===== config.mk =====
export PLATFORM = asap7
export DESIGN_NAME = receptor_serial_activo
export DESIGN_NICKNAME = d
export VERILOG_FILES = /design/src/rtl/receptor_serial_activo.sv
export SDC_FILE = /design/constraint.sdc
export NUM_CORES = 1
export LEC_CHECK = 0
export ABC_CLOCK_PERIOD_IN_PS = 570
export BUFFER_PORTS_ARGS = -buffer_cell BUFx2_ASAP7_75t_R
export CORE_ASPECT_RATIO = 0.9
export CORE_MARGIN = 1
export CORE_UTILIZATION = 50
export CORNER = BC
export DETAILED_ROUTE_END_ITERATION = 8
export PLACE_DENSITY = 0.7
export RECOVER_POWER = 50
export SLEW_MARGIN = 10
export SYNTH_ARGS = -nofsm -noshare
export SYNTH_HDL_FRONTEND = slang
export SYNTH_SLANG_ARGS = --single-unit

===== constraint.sdc =====
# times in ps, capacitances in fF
create_clock -name clk_32f -period 570 [get_ports clk_32f]
set_clock_uncertainty 10 [all_clocks]
set_input_delay 57 -clock clk_32f [delete_from_list [all_inputs] [get_ports clk_32f]]
set_output_delay 57 -clock clk_32f [all_outputs]
set_load 5 [all_outputs]

===== src/rtl/receptor_serial_activo.sv =====
// Serial-to-parallel receiver: bit-granular COMMA hunt, byte lock after COMMA_COUNT aligned commas,
// then packs data bytes MSB-first into 32-bit words. Outputs registered; no backpressure (consumer samples the valid_out level).
module receptor_serial_activo #(
   parameter logic [7:0] COMMA       = 8'hBC,
   parameter int         COMMA_COUNT = 4
) (
   input  logic        clk_32f,
   input  logic        reset,
   input  logic        data_in,
   output logic [31:0] data_out,
   output logic        valid_out,
   output logic        active
);

   localparam logic [1:0] SEARCH = 2'd0;
   localparam logic [1:0] ALIGN  = 2'd1;
   localparam logic [1:0] ACTIVE = 2'd2;

   localparam logic [3:0] BC_LAST = 4'(COMMA_COUNT - 1);
   localparam logic [3:0] BC_FULL = 4'(COMMA_COUNT);

   logic [1:0]  state;
   logic [7:0]  sr;
   logic [2:0]  bit_cnt;
   logic [3:0]  bc_cnt;
   logic [1:0]  byte_idx;
   logic [23:0] held;
   logic [7:0]  nb;
   logic        boundary;
   logic        is_comma;

   always_comb begin
      nb       = {sr[6:0], data_in};
      boundary = (bit_cnt == 3'd7);
      is_comma = (nb == COMMA);
   end

   always_ff @(posedge clk_32f) begin
      if (reset) begin
         state     <= SEARCH;
         sr        <= 8'h00;
         bit_cnt   <= 3'd0;
         bc_cnt    <= 4'd0;
         byte_idx  <= 2'd0;
         held      <= 24'h0;
         data_out  <= 32'h0;
         valid_out <= 1'b0;
         active    <= 1'b0;
      end else begin
         sr      <= nb;
         bit_cnt <= bit_cnt + 3'd1;
         case (state)
            SEARCH: begin
               // A match here defines the byte grid: the next boundary is 8 edges later.
               if (is_comma) begin
                  bit_cnt <= 3'd0;
                  bc_cnt  <= 4'd1;
                  state   <= ALIGN;
               end
            end
            ALIGN: begin
               if (boundary) begin
                  if (is_comma) begin
                     if (bc_cnt == BC_LAST) begin
                        bc_cnt <= BC_FULL;
                        state  <= ACTIVE;
                        active <= 1'b1;
                     end else begin
                        bc_cnt <= bc_cnt + 4'd1;
                     end
                  end else begin
                     bc_cnt <= 4'd0;
                     state  <= SEARCH;
                  end
               end
            end
            ACTIVE: begin
               if (boundary) begin
                  if (is_comma) begin
                     // Idle symbol: abandon any partial word, keep the last full word visible.
                     byte_idx  <= 2'd0;
                     valid_out <= 1'b0;
                  end else if (byte_idx == 2'd3) begin
                     data_out  <= {held, nb};
                     valid_out <= 1'b1;
                     byte_idx  <= 2'd0;
                  end else begin
                     case (byte_idx)
                        2'd0:    held[23:16] <= nb;
                        2'd1:    held[15:8]  <= nb;
                        default: held[7:0]   <= nb;
                     endcase
                     byte_idx <= byte_idx + 2'd1;
                  end
               end
            end
            default: state <= SEARCH;
         endcase
      end
   end

endmodule

===== asap7_excerpts/config.mk =====
# From asap7/config.mk (excerpt)
# The design's config.mk overrides what is set with ?=.
export DONT_USE_CELLS          = *x1p*_ASAP7* *xp*_ASAP7*
export DONT_USE_CELLS          += SDF* ICG*
export PLACE_DENSITY ?= 0.60
export MIN_ROUTING_LAYER       ?= M2
export MIN_CLK_ROUTING_LAYER   ?= M4
export MAX_ROUTING_LAYER       ?= M7

===== asap7_excerpts/tech.lef =====
# From asap7/lef/asap7_tech_1x_201209.lef (excerpt)
LAYER M1
  TYPE ROUTING ;
  DIRECTION VERTICAL ;
  PITCH 0.036 ;
  WIDTH 0.018 ;
END M1
LAYER M2
  TYPE ROUTING ;
  DIRECTION HORIZONTAL ;
  WIDTH 0.018 ;
  PITCH 0.045 0.036 ;
END M2
LAYER M3
  TYPE ROUTING ;
  DIRECTION VERTICAL ;
  PITCH 0.036 ;
  WIDTH 0.018 ;
END M3
LAYER M4
  TYPE ROUTING ;
  DIRECTION HORIZONTAL ;
  PITCH 0.048 ;
  WIDTH 0.024 ;
END M4
LAYER M5
  TYPE ROUTING ;
  DIRECTION VERTICAL ;
  PITCH 0.048 ;
  WIDTH 0.024 ;
END M5
LAYER M6
  TYPE ROUTING ;
  DIRECTION HORIZONTAL ;
  PITCH 0.064 ;
  WIDTH 0.032 ;
END M6
LAYER M7
  TYPE ROUTING ;
  DIRECTION VERTICAL ;
  PITCH 0.064 ;
  WIDTH 0.032 ;
  TYPE ROUTING ;
  DIRECTION VERTICAL ;
END M7
# From asap7/lef/asap7sc7p5t_28_R_1x_220121a.lef (excerpt)
SITE asap7sc7p5t
  CLASS CORE ;
  SIZE 0.054 BY 0.270 ;
END asap7sc7p5t

===== asap7_excerpts/setRC.tcl =====
# From asap7/setRC.tcl (excerpt)
# kohm/um and fF/um, for estimates until the routed wires are extracted.
set_layer_rc -layer M2 -resistance 4.62311E-02 -capacitance 1.84542E-01
set_layer_rc -layer M3 -resistance 3.63251E-02 -capacitance 1.53955E-01
set_layer_rc -layer M4 -resistance 2.03083E-02 -capacitance 1.89434E-01
set_layer_rc -layer M5 -resistance 1.93005E-02 -capacitance 1.71593E-01
set_layer_rc -layer M6 -resistance 1.18619E-02 -capacitance 1.76146E-01
set_layer_rc -layer M7 -resistance 1.25311E-02 -capacitance 1.47030E-01
set_wire_rc -signal -resistance 3.23151E-02 -capacitance 1.73323E-01
set_wire_rc -clock -resistance 5.13971E-02 -capacitance 1.44549E-01

===== asap7_excerpts/cells.lib =====
/* Excerpt of the cell library that the flow read, with its values unchanged. It holds, for a
   selection of cell families, the type with the most instances after synthesis of run 1. It also
   covers part of the worst setup path after synthesis of run 1. Some of that path's arcs have their
   delay table, with only the index points near the path's slews and loads. Of an arc's conditions,
   only those that set its delay on the path are kept. Units and nominal conditions, the same in
   each file, are given once. Other cells, attributes and tables are omitted. */
/* asap7/lib/NLDM/asap7sc7p5t_INVBUF_RVT_FF_nldm_220122.lib.gz */
library (asap7sc7p5t_INVBUF_RVT_FF_nldm_211120) {
  delay_model : table_lookup;
  capacitive_load_unit (1,ff);
  leakage_power_unit : "1pW";
  time_unit : "1ps";
  voltage_unit : "1V";
  input_threshold_pct_fall : 50;
  input_threshold_pct_rise : 50;
  nom_temperature : 0;
  nom_voltage : 0.77;
  output_threshold_pct_fall : 50;
  output_threshold_pct_rise : 50;
  slew_lower_threshold_pct_fall : 10;
  slew_lower_threshold_pct_rise : 10;
  slew_upper_threshold_pct_fall : 90;
  slew_upper_threshold_pct_rise : 90;
  operating_conditions (PVT_0P77V_0C) {
    process : 1;
    temperature : 0;
    voltage : 0.77;
  }
  lu_table_template (delay_template_7x7_x1) {
    variable_1 : input_net_transition;
    variable_2 : total_output_net_capacitance;
  }
  cell (BUFx6f_ASAP7_75t_R) {
    area : 0.1458;
    pin (Y) {
      direction : output;
      function : "A";
      timing () {
        related_pin : "A";
        timing_sense : positive_unate;
        timing_type : combinational;
        cell_fall (delay_template_7x7_x1) {
          index_1 ("5, 10, 20");
          index_2 ("5.76, 11.52");
          values ( \
            "13.293, 16.0337", \
            "14.9841, 17.745", \
            "18.0847, 20.795" \
          );
        }
      }
    }
    pin (A) {
      direction : input;
      capacitance : 1.33316;
    }
  }
  cell (INVx1_ASAP7_75t_R) {
    area : 0.04374;
    leakage_power () {
      value : 32.6162;
    }
    pin (Y) {
      direction : output;
      function : "!A";
    }
    pin (A) {
      direction : input;
      capacitance : 0.683716;
    }
  }
}
/* asap7/lib/NLDM/asap7sc7p5t_OA_RVT_FF_nldm_211120.lib.gz */
library (asap7sc7p5t_OA_RVT_FF_nldm_211120) {
  lu_table_template (delay_template_7x7_x1) {
    variable_1 : input_net_transition;
    variable_2 : total_output_net_capacitance;
  }
  cell (OA211x2_ASAP7_75t_R) {
    area : 0.11664;
    leakage_power () {
      value : 109.87;
    }
    pin (Y) {
      direction : output;
      function : "(A1 * B * C) + (A2 * B * C)";
      timing () {
        related_pin : "B";
        timing_sense : positive_unate;
        timing_type : combinational;
        when : "(A1 * A2 * C)";
        cell_fall (delay_template_7x7_x1) {
          index_1 ("10, 20");
          index_2 ("1.44, 2.88, 5.76");
          values ( \
            "27.1545, 30.0301, 34.6137", \
            "30.2822, 33.1619, 37.7473" \
          );
        }
      }
      timing () {
        related_pin : "B";
        timing_sense : positive_unate;
        timing_type : combinational;
        when : "(A1 * !A2 * C)";
        cell_rise (delay_template_7x7_x1) {
          index_1 ("10, 20");
          index_2 ("1.44, 2.88");
          values ( \
            "21.0047, 23.8775", \
            "23.1398, 26.0131" \
          );
        }
      }
    }
    pin (A1) {
      direction : input;
      capacitance : 0.541166;
    }
    pin (A2) {
      direction : input;
      capacitance : 0.570419;
    }
    pin (B) {
      direction : input;
      capacitance : 0.437017;
    }
    pin (C) {
      direction : input;
      capacitance : 0.447261;
    }
  }
}
/* asap7/lib/NLDM/asap7sc7p5t_SIMPLE_RVT_FF_nldm_211120.lib.gz */
library (asap7sc7p5t_SIMPLE_RVT_FF_nldm_250407) {
  lu_table_template (delay_template_7x7) {
    variable_1 : input_net_transition;
    variable_2 : total_output_net_capacitance;
  }
  cell (AND3x2_ASAP7_75t_R) {
    area : 0.10206;
    pin (Y) {
      direction : output;
      function : "(A * B * C)";
      timing () {
        related_pin : "C";
        timing_sense : positive_unate;
        timing_type : combinational;
        cell_fall (delay_template_7x7) {
          index_1 ("20, 40");
          index_2 ("2.88, 5.76");
          values ( \
            "20.1897, 23.9197", \
            "25.0381, 28.8488" \
          );
        }
      }
    }
    pin (A) {
      direction : input;
      capacitance : 0.654126;
    }
    pin (B) {
      direction : input;
      capacitance : 0.612335;
    }
    pin (C) {
      direction : input;
      capacitance : 0.645518;
    }
  }
  cell (NAND2x1_ASAP7_75t_R) {
    area : 0.08748;
    cell_leakage_power : 73.0228;
    leakage_power () {
      value : 73.0228;
    }
    pin (Y) {
      direction : output;
      function : "(!A) + (!B)";
      timing () {
        related_pin : "B";
        timing_sense : negative_unate;
        timing_type : combinational;
        cell_rise (delay_template_7x7) {
          index_1 ("10, 20");
          index_2 ("0.72, 1.44");
          values ( \
            "7.80387, 9.91639", \
            "10.0462, 12.84" \
          );
        }
      }
    }
    pin (A) {
      direction : input;
      capacitance : 1.07898;
    }
    pin (B) {
      direction : input;
      capacitance : 1.08055;
    }
  }
  cell (NOR3x2_ASAP7_75t_R) {
    area : 0.2916;
    pin (Y) {
      direction : output;
      function : "(!A * !B * !C)";
      timing () {
        related_pin : "A";
        timing_sense : negative_unate;
        timing_type : combinational;
        cell_fall (delay_template_7x7) {
          index_1 ("20, 40, 80");
          index_2 ("1.44, 2.88, 5.76, 11.52");
          values ( \
            "10.2493, 12.7746, 16.8942, 23.8987", \
            "12.8707, 16.1355, 21.4776, 29.9639", \
            "16.5309, 20.7167, 27.6834, 38.7476" \
          );
        }
      }
    }
    pin (A) {
      direction : input;
      capacitance : 2.90047;
    }
    pin (B) {
      direction : input;
      capacitance : 2.83544;
    }
    pin (C) {
      direction : input;
      capacitance : 2.63188;
    }
  }
  cell (OR3x1_ASAP7_75t_R) {
    area : 0.08748;
    cell_leakage_power : 72.8067;
    leakage_power () {
      value : 72.8067;
    }
    pin (Y) {
      direction : output;
      function : "(A) + (B) + (C)";
    }
    pin (A) {
      direction : input;
      capacitance : 0.653695;
    }
    pin (B) {
      direction : input;
      capacitance : 0.613187;
    }
    pin (C) {
      direction : input;
      capacitance : 0.646268;
    }
  }
}
/* asap7/lib/NLDM/asap7sc7p5t_SEQ_RVT_FF_nldm_220123.lib */
library (asap7sc7p5t_SEQ_RVT_FF_nldm_220123) {
  lu_table_template (delay_template_7x7) {
    variable_1 : input_net_transition;
    variable_2 : total_output_net_capacitance;
  }
  cell (DFFHQNx1_ASAP7_75t_R) {
    area : 0.2916;
    leakage_power () {
      value : 150.698;
    }
    pin (QN) {
      direction : output;
      function : "IQN";
      timing () {
        related_pin : "CLK";
        timing_sense : non_unate;
        timing_type : rising_edge;
        cell_rise (delay_template_7x7) {
          index_1 ("5, 10");
          index_2 ("2.88, 5.76, 11.52, 23.04");
          values ( \
            "42.5329, 51.6495, 67.6078, 98.0141", \
            "44.0722, 53.2093, 69.1807, 99.5755" \
          );
        }
      }
    }
    pin (CLK) {
      direction : input;
      capacitance : 0.52201;
    }
    pin (D) {
      direction : input;
      capacitance : 0.62135;
    }
    ff (IQN,IQNN) {
      clocked_on : "CLK";
      next_state : "!D";
    }
  }
}

The excerpt's cells in the synthesized netlist of run 1
{"cell_type": "DFFHQNx1", "count": 76, "area_um2": 22.162}
{"cell_type": "INVx1", "count": 54, "area_um2": 2.362}
{"cell_type": "OA211x2", "count": 46, "area_um2": 5.365}
{"cell_type": "NAND2x1", "count": 45, "area_um2": 3.937}
{"cell_type": "OR3x1", "count": 15, "area_um2": 1.312}
{"cell_type": "BUFx6f", "count": 8, "area_um2": 1.166}
{"cell_type": "NOR3x2", "count": 1, "area_um2": 0.292}
{"cell_type": "AND3x2", "count": 1, "area_um2": 0.102}
{"cell_type": "types not in the excerpt (24)", "count": 87, "area_um2": 9.302}
{"cell_type": "total", "count": 333, "area_um2": 46.000}

Worst setup path after synthesis of run 1, arc by arc
OpenSTA, ideal clock, no wires.
{"block": "synth_launch", "path_type": "register to register", "launch_clk_at_ps": 0.0}
{"cell_type": "DFFHQNx1", "pins": "CLK to QN", "edge_in_out": "rise to rise", "input_slew_ps": 0.0, "output_load_fF": 6.28, "cell_delay_ps": 51.5, "t_out_ps": 51.5}
{"cell_type": "NOR3x2", "pins": "A to Y", "edge_in_out": "rise to fall", "input_slew_ps": 44.9, "output_load_fF": 3.03, "cell_delay_ps": 17.0, "t_out_ps": 68.5}
{"cell_type": "AND3x2", "pins": "C to Y", "edge_in_out": "fall to fall", "input_slew_ps": 21.9, "output_load_fF": 4.11, "cell_delay_ps": 22.2, "t_out_ps": 90.7}
{"cell_type": "OA211x2", "pins": "B to Y", "edge_in_out": "fall to fall", "input_slew_ps": 13.2, "output_load_fF": 1.33, "cell_delay_ps": 27.9, "t_out_ps": 118.7}
{"cell_type": "BUFx6f", "pins": "A to Y", "edge_in_out": "fall to fall", "input_slew_ps": 11.0, "output_load_fF": 6.11, "cell_delay_ps": 15.5, "t_out_ps": 134.1}
{"cell_type": "BUFx4f", "pins": "A to Y", "edge_in_out": "fall to fall", "input_slew_ps": 8.6, "output_load_fF": 10.81, "cell_delay_ps": 19.5, "t_out_ps": 153.7}
{"cell_type": "NAND2x1", "pins": "B to Y", "edge_in_out": "fall to rise", "input_slew_ps": 16.7, "output_load_fF": 0.44, "cell_delay_ps": 8.3, "t_out_ps": 162.0}
{"cell_type": "OA211x2", "pins": "B to Y", "edge_in_out": "rise to rise", "input_slew_ps": 11.5, "output_load_fF": 0.62, "cell_delay_ps": 19.7, "t_out_ps": 181.6}
{"block": "synth_path_end", "arrival_time_ps": 181.6, "required_ps": 544.8, "path_slack_ps": 363.1}

==> flow_summary.yaml, run 1 <==
finish:
  share_of_final_layout_standard_cells_stronger_than_drive_strength_1: 0.3388
  num_antenna_cells: 0
  final_design_area_no_fill_um2: 49.81
  nets_finish: 362
  area_growth_syn_to_layout_pct: 8.272
  final_core_utilization: 0.5565
synth:
  mappedNetlistArea_um2: 46.00
  prevailing_post_synth_register_cell: "DFFHQNx1_ASAP7_75t_R"
  synthDistinctLibCells: 32
  post_synth.cell_area_avg_um2: 0.1381
  postSynthNetCount: 336
  postSynthCellCount: 333
  synth_area_leader_cell: "DFFHQNx1_ASAP7_75t_R"
  synth-seq-area-share: 0.4818
  synthArstFlopShare: 0
  synth_warnings: 1
  synth.ff_latch_count: 76
  synth_top_area_share: 0.4818
  synth.top_cells.by_count: "DFFHQNx1_ASAP7_75t_R (76), INVx1_ASAP7_75t_R (54), OA211x2_ASAP7_75t_R (46)"
  ys_top_cells_by_area: "DFFHQNx1_ASAP7_75t_R (48%), OA211x2_ASAP7_75t_R (12%), NAND2x1_ASAP7_75t_R (8.6%)"
  post-synth-top-count-cell: "DFFHQNx1_ASAP7_75t_R"
global_routing:
  number_of_global_route_vias_before_repair: 2556
  grt_first_pass_wirelength_mm: 1.141
  grt-ovfl-total: 0
  groute.usage.overall: 0.06478
  maximum_number_of_pins_on_one_net_before_global_route_repair: 59
critical_path:
  cp_num_cells: 5
  setup.worst_path.start: "sr[5]$_SDFF_PP0_"
  critPathCapture: "data_out[24]$_SDFFE_PP0P_"
  path_delay_family: "compound AO/OA/AOI/OAI gates"
  reg2reg_to: "data_out[24]$_SDFFE_PP0P_"
  critical_path_cell_sequence: "INVx1 > OR4x1 > OA211x2 > NAND2x1 > OA211x2"
  timing.reg2reg.worst_path_depth: 5
  reg2reg_slack_ps: 281
  worst_ep_required_time_ps: 598
  critical_path.n_buffers_inverters: 1
  crit-reg2reg-launch: "sr[5]$_SDFF_PP0_"
  setup.worst_path.start_class: "register"
  timing.critical_path.slowest_cell_delay_ps: 77
  slowest_stage: "OA211x2_ASAP7_75t_R"
  crit_path_kind: "reg2reg"
  critical-path-top-cell-by-count: "OA211x2_ASAP7_75t_R"
  critical_path.endpoint_type: "register"
  critical_path_arrival_ps: 316
  worst-path-max-fanout: 58
pwr:
  netSwitchingPower_mw: 0.08086
  power.static_leakage_nw: 32.36
  power_frac_seq: 0.587
  power.share.clock: 0.395
  combinationalPowerShare: 0.019
  ir_worst_vdd_uv: 2069
  p_int_mw: 0.2642
  power-per-cell-area_nw_per_um2: 6929
  switching_share: 0.2343
drt:
  drt-total-wl_um: 667
  drt_initial_violations: 135
  detailedRoute.firstPassIterationCount: 4
  avgRoutedWirePerCell_um: 1.555
  ant_nets: 0
  vias: 2723
  route.detailed.vias_per_inst: 6.347
  remaining_drc_errors: 0
clock_tree:
  post-cts-setup-buffer-count: 0
  cts-hold-fix-buffers: 0
  clock_tree.root_cell: "BUFx2_ASAP7_75t_R"
  clock_buffers_created_by_tritoncts: 9
  path_clk_slew_ps: 29
  clock_tree_from_tritoncts: "done"
  worstSkewPairLatency_ps: 48
  htree_levels: 3
  cts_resized: 0
  clkSinkCount: 76
  clockBufferDepth: 2
floorplanning:
  width_of_the_die_um: 12.11
  initial_core_util: 0.5140
  die_h_um: 11.10
  boundaryPins: 37
  die_area_um2: 134.4
  row_count: 33
  floorplan.core_area_um2: 89.49
run_status:
  status: "completed"
timing:
  timing_worst_slew_pin_value_ps: 203.3
  finalHoldViolations: 0
  layout_min_cycle_time_ps: 288.7
  worst_slew_margin_rel: 0.3648
  finalCritPeriodShare: 0.5065
  unrepaired_setup_endpoints_after_global_routing: "no"
  setup_viol: 0
  totalNegativeSetupSlack_ps: 0
  max_clock_freq_mhz: 3464
  report.final.slew_viol_count: 0
place:
  place_area_um2: 48.14
  globalplace.congestion: 0.5163
  io_buffers: 36
  place_hpwl_um: 462.3
worst_hold_path:
  worst_hold_check_path_type: "in2reg"
flow_run:
  max_cap_violations: 0
[metrics by stage]
step / std cells / setup WS (ps) / total power, mW / hold slack, ps
5_1_grt: 429 / 272.4 / 0.3542 / 12.48
6_report: 429 / 281.3 / 0.3451 / 15.94
3_5_place_dp: 414 / 278.6 / 0.2172 / 26.63
4_1_cts: 429 / 293.9 / 0.3474 / 15.08
3_3_place_gp: 414 / 280.5 / 0.2171 / 26.38
2_1_floorplan: 333 / 363.1 / 0.2169 / 25.42
[layout make-up]
type | instances | area, um2
fillers | 490 | 39.69
flip-flops and latches | 76 | 22.16
multi-input cells | 179 | 18.90
repair buffers | 36 | 2.624
inverters | 57 | 2.522
well taps | 66 | 1.925
clock buffers | 11 | 1.327
clock inverters | 4 | 0.3499
[sequential cells by signal, indices dropped and copies added (netlist names)]
register,count
byte_idx,2
sr,7
state,2
data_out,32
active,1
held,24
valid_out,1
bit_cnt,3
bc_cnt,4
[worst min-delay path by stage]
stage | to | cells past startpoint | startpoint | slack (ps)
4_1_cts | sr[0]$_SDFF_PP0_ | 2 | data_in | 15
3_5_place_dp | active$_SDFFE_PP0P_ | 1 | active$_SDFFE_PP0P_ | 27
2_1_floorplan | active$_SDFFE_PP0P_ | 1 | active$_SDFFE_PP0P_ | 25
3_3_place_gp | active$_SDFFE_PP0P_ | 1 | active$_SDFFE_PP0P_ | 26
5_1_grt | sr[0]$_SDFF_PP0_ | 2 | data_in | 12
6_report | sr[0]$_SDFF_PP0_ | 2 | data_in | 16
[power by group through the flow]
| stage | Sequential (mW) | Clock [mW] | Combinational [mW] |
|---|---|---|---|
| 4_1_cts | 0.203 | 0.138 | 0.00656 |
| 3_3_place_gp | 0.211 | 0 | 0.00649 |
| 3_5_place_dp | 0.211 | 0 | 0.00654 |
| 6_report | 0.202 | 0.136 | 0.00646 |
| 2_1_floorplan | 0.210 | 0 | 0.00645 |
| 5_1_grt | 0.203 | 0.145 | 0.00689 |
[routing by layer]
| layer | routed length (um) | GRT usage | vias to the layer above |
|---|---|---|---|
| M3 | 310 | 0.1193 | 113 |
| M1 | - | - | 1160 |
| M2 | 283 | 0.1461 | 1421 |
| M5 | 22 | 0.02051 | 0 |
| M6 | 0 | 0 | 0 |
| M7 | 0 | 0 | - |
| M4 | 51 | 0.03276 | 29 |
[cell usage in the layout, fill, tap and decap left out, drive strengths merged, types with 2 or more instances in the layout]
cell type / Yosys / layout
NOR2: 3 / 3
NOR3: 3 / 3
INV: 57 / 61
OR2: 7 / 7
OR3: 15 / 15
AND5: 2 / 2
BUF: 21 / 47
AND2: 6 / 6
OAI21: 16 / 16
OA211: 46 / 46
OR4: 4 / 4
AOI21: 5 / 5
OA21: 6 / 6
NAND2: 46 / 46
AND3: 3 / 3
DFFHQN: 76 / 76
OR5: 5 / 5
AO21: 6 / 6
[cells by family (layout without fill, tap and decap cells)]
logic type,Yosys count,count (layout),synth area share
buffers and inverters,78,108,0.1074
flip-flops,76,76,0.4818
AND/OR/NAND/NOR,95,95,0.1971
AO/OA/AOI/OAI,83,83,0.2101
XOR/XNOR,1,1,0.003487
Note: power is estimated with default switching activity, not from simulation.
==> run 2: changes to the inputs <==
--- a/config.mk
+++ b/config.mk
@@ -5,7 +5,7 @@
 export SDC_FILE = /design/constraint.sdc
 export NUM_CORES = 1
 export LEC_CHECK = 0
-export ABC_CLOCK_PERIOD_IN_PS = 570
+export ABC_CLOCK_PERIOD_IN_PS = 280
 export BUFFER_PORTS_ARGS = -buffer_cell BUFx2_ASAP7_75t_R
 export CORE_ASPECT_RATIO = 0.9
 export CORE_MARGIN = 1
==> constraint.sdc (replaced) <==
# times in ps, capacitances in fF
create_clock -name clk_32f -period 280 [get_ports clk_32f]
set_clock_uncertainty 10 [all_clocks]
set_input_delay 28 -clock clk_32f [delete_from_list [all_inputs] [get_ports clk_32f]]
set_output_delay 28 -clock clk_32f [all_outputs]
set_load 5 [all_outputs]
==> flow_summary.yaml, run 2 (synthesis results as in run 1) <==
global_routing:
  number_of_global_route_vias_before_repair: 2670
  grt_first_pass_wirelength_mm: 1.195
  grt-ovfl-total: 0
  maximum_number_of_pins_on_one_net_before_global_route_repair: 48
  groute.usage.overall: 0.06834
drt:
  route.detailed.vias_per_inst: 6.421
  drt_initial_violations: 124
  drt-total-wl_um: 709
  ant_nets: 0
  vias: 2819
  detailedRoute.firstPassIterationCount: 4
  avgRoutedWirePerCell_um: 1.615
  remaining_drc_errors: 0
timing:
  finalHoldViolations: 0
  max_clock_freq_mhz: 4173
  layout_min_cycle_time_ps: 239.6
  totalNegativeSetupSlack_ps: 0
  finalCritPeriodShare: 0.8559
  unrepaired_setup_endpoints_after_global_routing: "no"
  setup_viol: 0
  report.final.slew_viol_count: 0
  worst_slew_margin_rel: 0.6775
  fin_worst_hold_slack_ps: 9.489
  timing_worst_slew_pin_value_ps: 103.2
place:
  place_hpwl_um: 489.4
  place_area_um2: 48.78
  globalplace.congestion: 0.5269
  io_buffers: 36
clock_tree:
  htree_levels: 3
  clock_tree.root_cell: "BUFx2_ASAP7_75t_R"
  worstSkewPairLatency_ps: 48
  path_clk_slew_ps: 30
  clock_tree_from_tritoncts: "done"
  clockBufferDepth: 2
  clock_buffers_created_by_tritoncts: 9
  clkSinkCount: 76
  cts_resized: 0
  post-cts-setup-buffer-count: 0
finish:
  fillerInstances: 458
  nets_finish: 371
  multi_input_gate_area_in_the_final_layout_um2: 18.88
  num_antenna_cells: 0
  area_growth_syn_to_layout_pct: 10.55
  mostFrequentLayoutCells: "DFFHQNx1_ASAP7_75t_R (76), INVx1_ASAP7_75t_R (55), BUFx2_ASAP7_75t_R (50)"
  max_reg_flops: 32
  share_of_final_layout_standard_cells_stronger_than_drive_strength_1: 0.3539
  largest_registers: "data_out (32), held (24), sr (7)"
  final_core_utilization: 0.5683
  register_area_um2: 22.16
  final_design_area_no_fill_um2: 50.86
  registers.top_by_ff_count: "data_out"
  layout.cells.most_common: "DFFHQNx1_ASAP7_75t_R"
critical_path:
  worst-path-max-fanout: 24
  setup.worst_path.start: "bit_cnt[0]$_SDFF_PP0_"
  critical_path_arrival_ps: 266
  worst_ep_required_time_ps: 306
  crit-reg2reg-launch: "bit_cnt[0]$_SDFF_PP0_"
  critical_path.endpoint_type: "register"
  setup.worst_path.start_class: "register"
  crit_path_kind: "reg2reg"
pwr:
  report.power.total_mw: 0.7041
  power.static_leakage_nw: 33.23
  ir_worst_vdd_uv: 6342
  power-per-cell-area_nw_per_um2: 13850
floorplanning:
  width_of_the_die_um: 12.11
  boundaryPins: 37
  initial_core_util: 0.5140
  die_area_um2: 134.4
  floorplan.core_area_um2: 89.49
  row_count: 33
  die_h_um: 11.10
run_status:
  status: "completed"
worst_hold_path:
  worst_hold_check_path_type: "in2reg"
  hold_path_startpoint: "reset"
flow_run:
  max_cap_violations: 0
[run 2: cell count changes in the layout (fill, tap and decap cells not counted)]
cell / before / now
AND3x1_ASAP7_75t_R: 2 / 3
AND3x2_ASAP7_75t_R: 1 / 0
BUFx12_ASAP7_75t_R: 1 / 0
BUFx2_ASAP7_75t_R: 45 / 50
BUFx3_ASAP7_75t_R: 0 / 2
BUFx4f_ASAP7_75t_R: 0 / 1
BUFx6f_ASAP7_75t_R: 0 / 2
CKINVDCx6p67_ASAP7_75t_R: 0 / 1
[run 2: per-layer routing]
| metal | vias to the layer above | track usage | wire length [um] |
|---|---|---|---|
| M1 | 1179 | - | - |
| M2 | 1500 | 0.1580 | 317 |
| M7 | - | 0 | 0 |
| M4 | 35 | 0.02184 | 43 |
| M6 | 0 | 0 | 0 |
| M3 | 105 | 0.1266 | 322 |
| M5 | 0 | 0.02952 | 26 |
[run 2: repair_timing]
item                       in CTS  in global routing
hold endpoints to repair        3                  1
setup endpoints to repair       0                  0
hold buffers                    2                  1
[run 2: per-stage QoR]
stage	worst slack, ps	std cells
3_5_place_dp	53.55	420
3_3_place_gp	56.12	420
2_1_floorplan	73.12	333
6_report	40.35	439
4_1_cts	48.55	438
5_1_grt	32.59	439
[run 2: area by class of cell]
type,instances,area share
timing repair buffer,45,0.06795
multi-input combinational,179,0.3713
sequential,76,0.4358
inverter,57,0.04960
clock buffer,11,0.02380
tap,66,0.03784
clock inverter,5,0.01376
[run 2: worst max-delay path, cell delays in order, from the launching register on]
cell                  delay [ps]
DFFHQNx1_ASAP7_75t_R          60
NOR3x2_ASAP7_75t_R            19
AND3x1_ASAP7_75t_R            26
OA211x2_ASAP7_75t_R           46
BUFx6f_ASAP7_75t_R            26
OR3x1_ASAP7_75t_R             27
OAI21x1_ASAP7_75t_R            6
[run 2: report_power, final]
part | total [mW] | internal [mW] | switching [mW]
Clock | 0.277 | 0.114 | 0.162
Sequential | 0.412 | 0.409 | 0.00353
Combinational | 0.0151 | 0.00565 | 0.00939
[run 2: path summary, 6_finish.rpt]
| path | end | slack (ps) | cells after the start |
|---|---|---|---|
| worst max-delay path | data_out[1]$_SDFFE_PP0P_ | 40 | 6 |
| worst min-delay path | active$_SDFFE_PP0P_ | 9 | 3 |
| worst max register to register | data_out[1]$_SDFFE_PP0P_ | 40 | 6 |
| worst min register to register | active$_SDFFE_PP0P_ | 28 | 1 |
==> run 3: changes to the inputs <==
--- a/config.mk
+++ b/config.mk
@@ -7,12 +7,14 @@
 export LEC_CHECK = 0
 export ABC_CLOCK_PERIOD_IN_PS = 280
 export BUFFER_PORTS_ARGS = -buffer_cell BUFx2_ASAP7_75t_R
+export CELL_PAD_IN_SITES_DETAIL_PLACEMENT = 1
+export CELL_PAD_IN_SITES_GLOBAL_PLACEMENT = 2
 export CORE_ASPECT_RATIO = 0.9
 export CORE_MARGIN = 1
-export CORE_UTILIZATION = 50
+export CORE_UTILIZATION = 39
 export CORNER = BC
 export DETAILED_ROUTE_END_ITERATION = 8
-export PLACE_DENSITY = 0.7
+export PLACE_DENSITY = 0.79
 export RECOVER_POWER = 50
 export SLEW_MARGIN = 10
 export SYNTH_ARGS = -nofsm -noshare
==> flow_summary.yaml, run 3 (synthesis results as in run 1) <==
pwr:
  p_int_mw: 0.5240
  switching_share: 0.2335
  netSwitchingPower_mw: 0.1596
  power-per-cell-area_nw_per_um2: 13530
  ir_worst_vdd_uv: 3871
  combinationalPowerShare: 0.022
  power_frac_seq: 0.604
  power.share.clock: 0.374
  power.static_leakage_nw: 32.82
place:
  place_ws_ps: 49.51
  io_buffers: 36
  place_area_um2: 48.96
  place_hpwl_um: 548.8
  globalplace.congestion: 0.5294
  dp.cells: 428
critical_path:
  crit-reg2reg-launch: "bit_cnt[0]$_SDFF_PP0_"
  timing.reg2reg.worst_path_depth: 6
  setup.worst_path.start: "bit_cnt[0]$_SDFF_PP0_"
  worst_ep_required_time_ps: 310
  reg2reg_slack_ps: 51
  critical_path.n_buffers_inverters: 1
  reg2reg_to: "data_out[27]$_SDFFE_PP0P_"
  critPathCapture: "data_out[27]$_SDFFE_PP0P_"
  cp_num_cells: 6
  critical_path.endpoint_type: "register"
  timing.critical_path.slowest_cell_delay_ps: 57
  critical_path_cell_sequence: "NOR3x2 > AND3x2 > OA211x2 > BUFx3 > NAND2x1 > OA211x2"
  crit_path_kind: "reg2reg"
  worst-path-max-fanout: 34
  slowest_stage: "DFFHQNx1_ASAP7_75t_R"
  critical-path-top-cell-by-count: "OA211x2_ASAP7_75t_R"
  path_delay_family: "simple AND/OR/NAND/NOR gates"
  setup.worst_path.start_class: "register"
  critical_path_arrival_ps: 259
drt:
  routed-wl-m4_um: 49
  route.detailed.vias_per_inst: 6.346
  routedLengthm2_um: 344
  highest_layer: "M5"
  drt_initial_violations: 85
  vias: 2824
  avgRoutedWirePerCell_um: 1.744
  ant_nets: 0
  detailedRoute.firstPassIterationCount: 2
  drt-total-wl_um: 776
  remaining_drc_errors: 0
  dr_wl_m3_um: 358
timing:
  finalCritPeriodShare: 0.8186
  max_clock_freq_mhz: 4363
  totalNegativeSetupSlack_ps: 0
  worst_slew_margin_rel: 0.6824
  timing_worst_slew_pin_value_ps: 101.6
  layout_setup_ws_ps: 50.79
  layout_min_cycle_time_ps: 229.2
  unrepaired_setup_endpoints_after_global_routing: "no"
  finalHoldViolations: 0
  setup_viol: 0
  report.final.slew_viol_count: 0
finish:
  layout.cells.most_common: "DFFHQNx1_ASAP7_75t_R"
  fillerInstances: 730
  share_of_final_layout_standard_cells_stronger_than_drive_strength_1: 0.3531
  num_antenna_cells: 0
  max_reg_flops: 32
  mostFrequentLayoutCells: "DFFHQNx1_ASAP7_75t_R (76), INVx1_ASAP7_75t_R (55), OA211x2_ASAP7_75t_R (46)"
  final_design_area_no_fill_um2: 50.52
  final-instance-count-excl-fill: 445
  nets_finish: 370
  area_growth_syn_to_layout_pct: 9.825
  registers.top_by_ff_count: "data_out"
  largest_registers: "data_out (32), held (24), sr (7)"
clock_tree:
  clock_tree.root_cell: "BUFx4_ASAP7_75t_R"
  worstSkewPairLatency_ps: 48
  path_clk_slew_ps: 18
  post-cts-setup-buffer-count: 0
  htree_levels: 3
  cts_resized: 0
  clockBufferDepth: 2
  cts-hold-fix-buffers: 1
  clkSinkCount: 76
  clock_buffers_created_by_tritoncts: 9
  clock_tree_from_tritoncts: "done"
floorplanning:
  die_area_um2: 165.4
  row_count: 37
  die_h_um: 12.30
  initial_core_util: 0.4041
  width_of_the_die_um: 13.45
  floorplan.core_area_um2: 113.8
  boundaryPins: 37
worst_hold_path:
  worst_hold_check_path_type: "in2reg"
flow_run:
  max_cap_violations: 0
global_routing:
  number_of_global_route_vias_before_repair: 2775
  maximum_number_of_pins_on_one_net_before_global_route_repair: 35
  grt-ovfl-total: 0
  grt_first_pass_wirelength_mm: 1.288
  groute.usage.overall: 0.06146
run_status:
  status: "completed"
==> run 3: cell types whose count changed in the layout (fill, tap and decap cells not counted), sizes merged <==
| cell | change |
|---|---|
| CKINVDC | -1 |
| INV | -1 |
==> run 3: worst register-to-register path: stages (launching register included) <==
cell	delay, ps
DFFHQNx1_ASAP7_75t_R	57
NOR3x2_ASAP7_75t_R	19
AND3x2_ASAP7_75t_R	24
OA211x2_ASAP7_75t_R	30
BUFx3_ASAP7_75t_R	30
NAND2x1_ASAP7_75t_R	31
OA211x2_ASAP7_75t_R	22
==> run 3: power groups by stage <==
stage               Combinational (mW)  Sequential (mW)  Clock (mW)
global route                    0.0159            0.413       0.273
finish                          0.0149            0.413       0.256
CTS                             0.0154            0.413       0.259
global placement                0.0150            0.429           0
detailed placement              0.0150            0.429           0
floorplan                       0.0131            0.428           0
==> run 3: per-stage QoR <==
| stage | hold slack (ps) | total power [mW] | utilization |
|---|---|---|---|
| 2_1_floorplan | 22.46 | 0.4415 | - |
| 3_3_place_gp | 26.58 | 0.4436 | 0.4301 |
| 3_5_place_dp | 26.92 | 0.4437 | 0.4301 |
| 4_1_cts | 1.597 | 0.6881 | 0.4441 |
| 5_1_grt | 7.734 | 0.7012 | 0.4438 |
| 6_report | 7.453 | 0.6837 | 0.4438 |
==> run 3: final cells by class <==
type	instances	area [um2]	area share
sequential	76	22.16	0.4387
multi-input combinational	179	18.90	0.3740
timing repair buffer	44	3.266	0.06465
inverter	57	2.522	0.04993
tap	74	2.158	0.04271
clock buffer	12	1.268	0.02511
clock inverter	3	0.2479	0.004906
==> run 3: metal layers <==
| layer | vias up | track usage |
|---|---|---|
| M3 | 79 | 0.1178 |
| M4 | 31 | 0.02888 |
| M1 | 1176 | - |
| M5 | 0 | 0.02114 |
| M6 | 0 | 0 |
| M2 | 1538 | 0.1343 |
| M7 | - | 0 |
==> run 3: how the worst min path moves through the flow <==
stage	slack, ps	start	to	cells after the start
after detailed placement	27	active$_SDFFE_PP0P_	active$_SDFFE_PP0P_	1
after global placement	27	active$_SDFFE_PP0P_	active$_SDFFE_PP0P_	1
after CTS	2	data_in	sr[0]$_SDFF_PP0_	3
after global routing	8	reset	state[1]$_SDFFE_PP0P_	3
after floorplan	22	data_in	sr[0]$_SDFF_PP0_	1
final	7	reset	bc_cnt[2]$_SDFFE_PP0P_	3
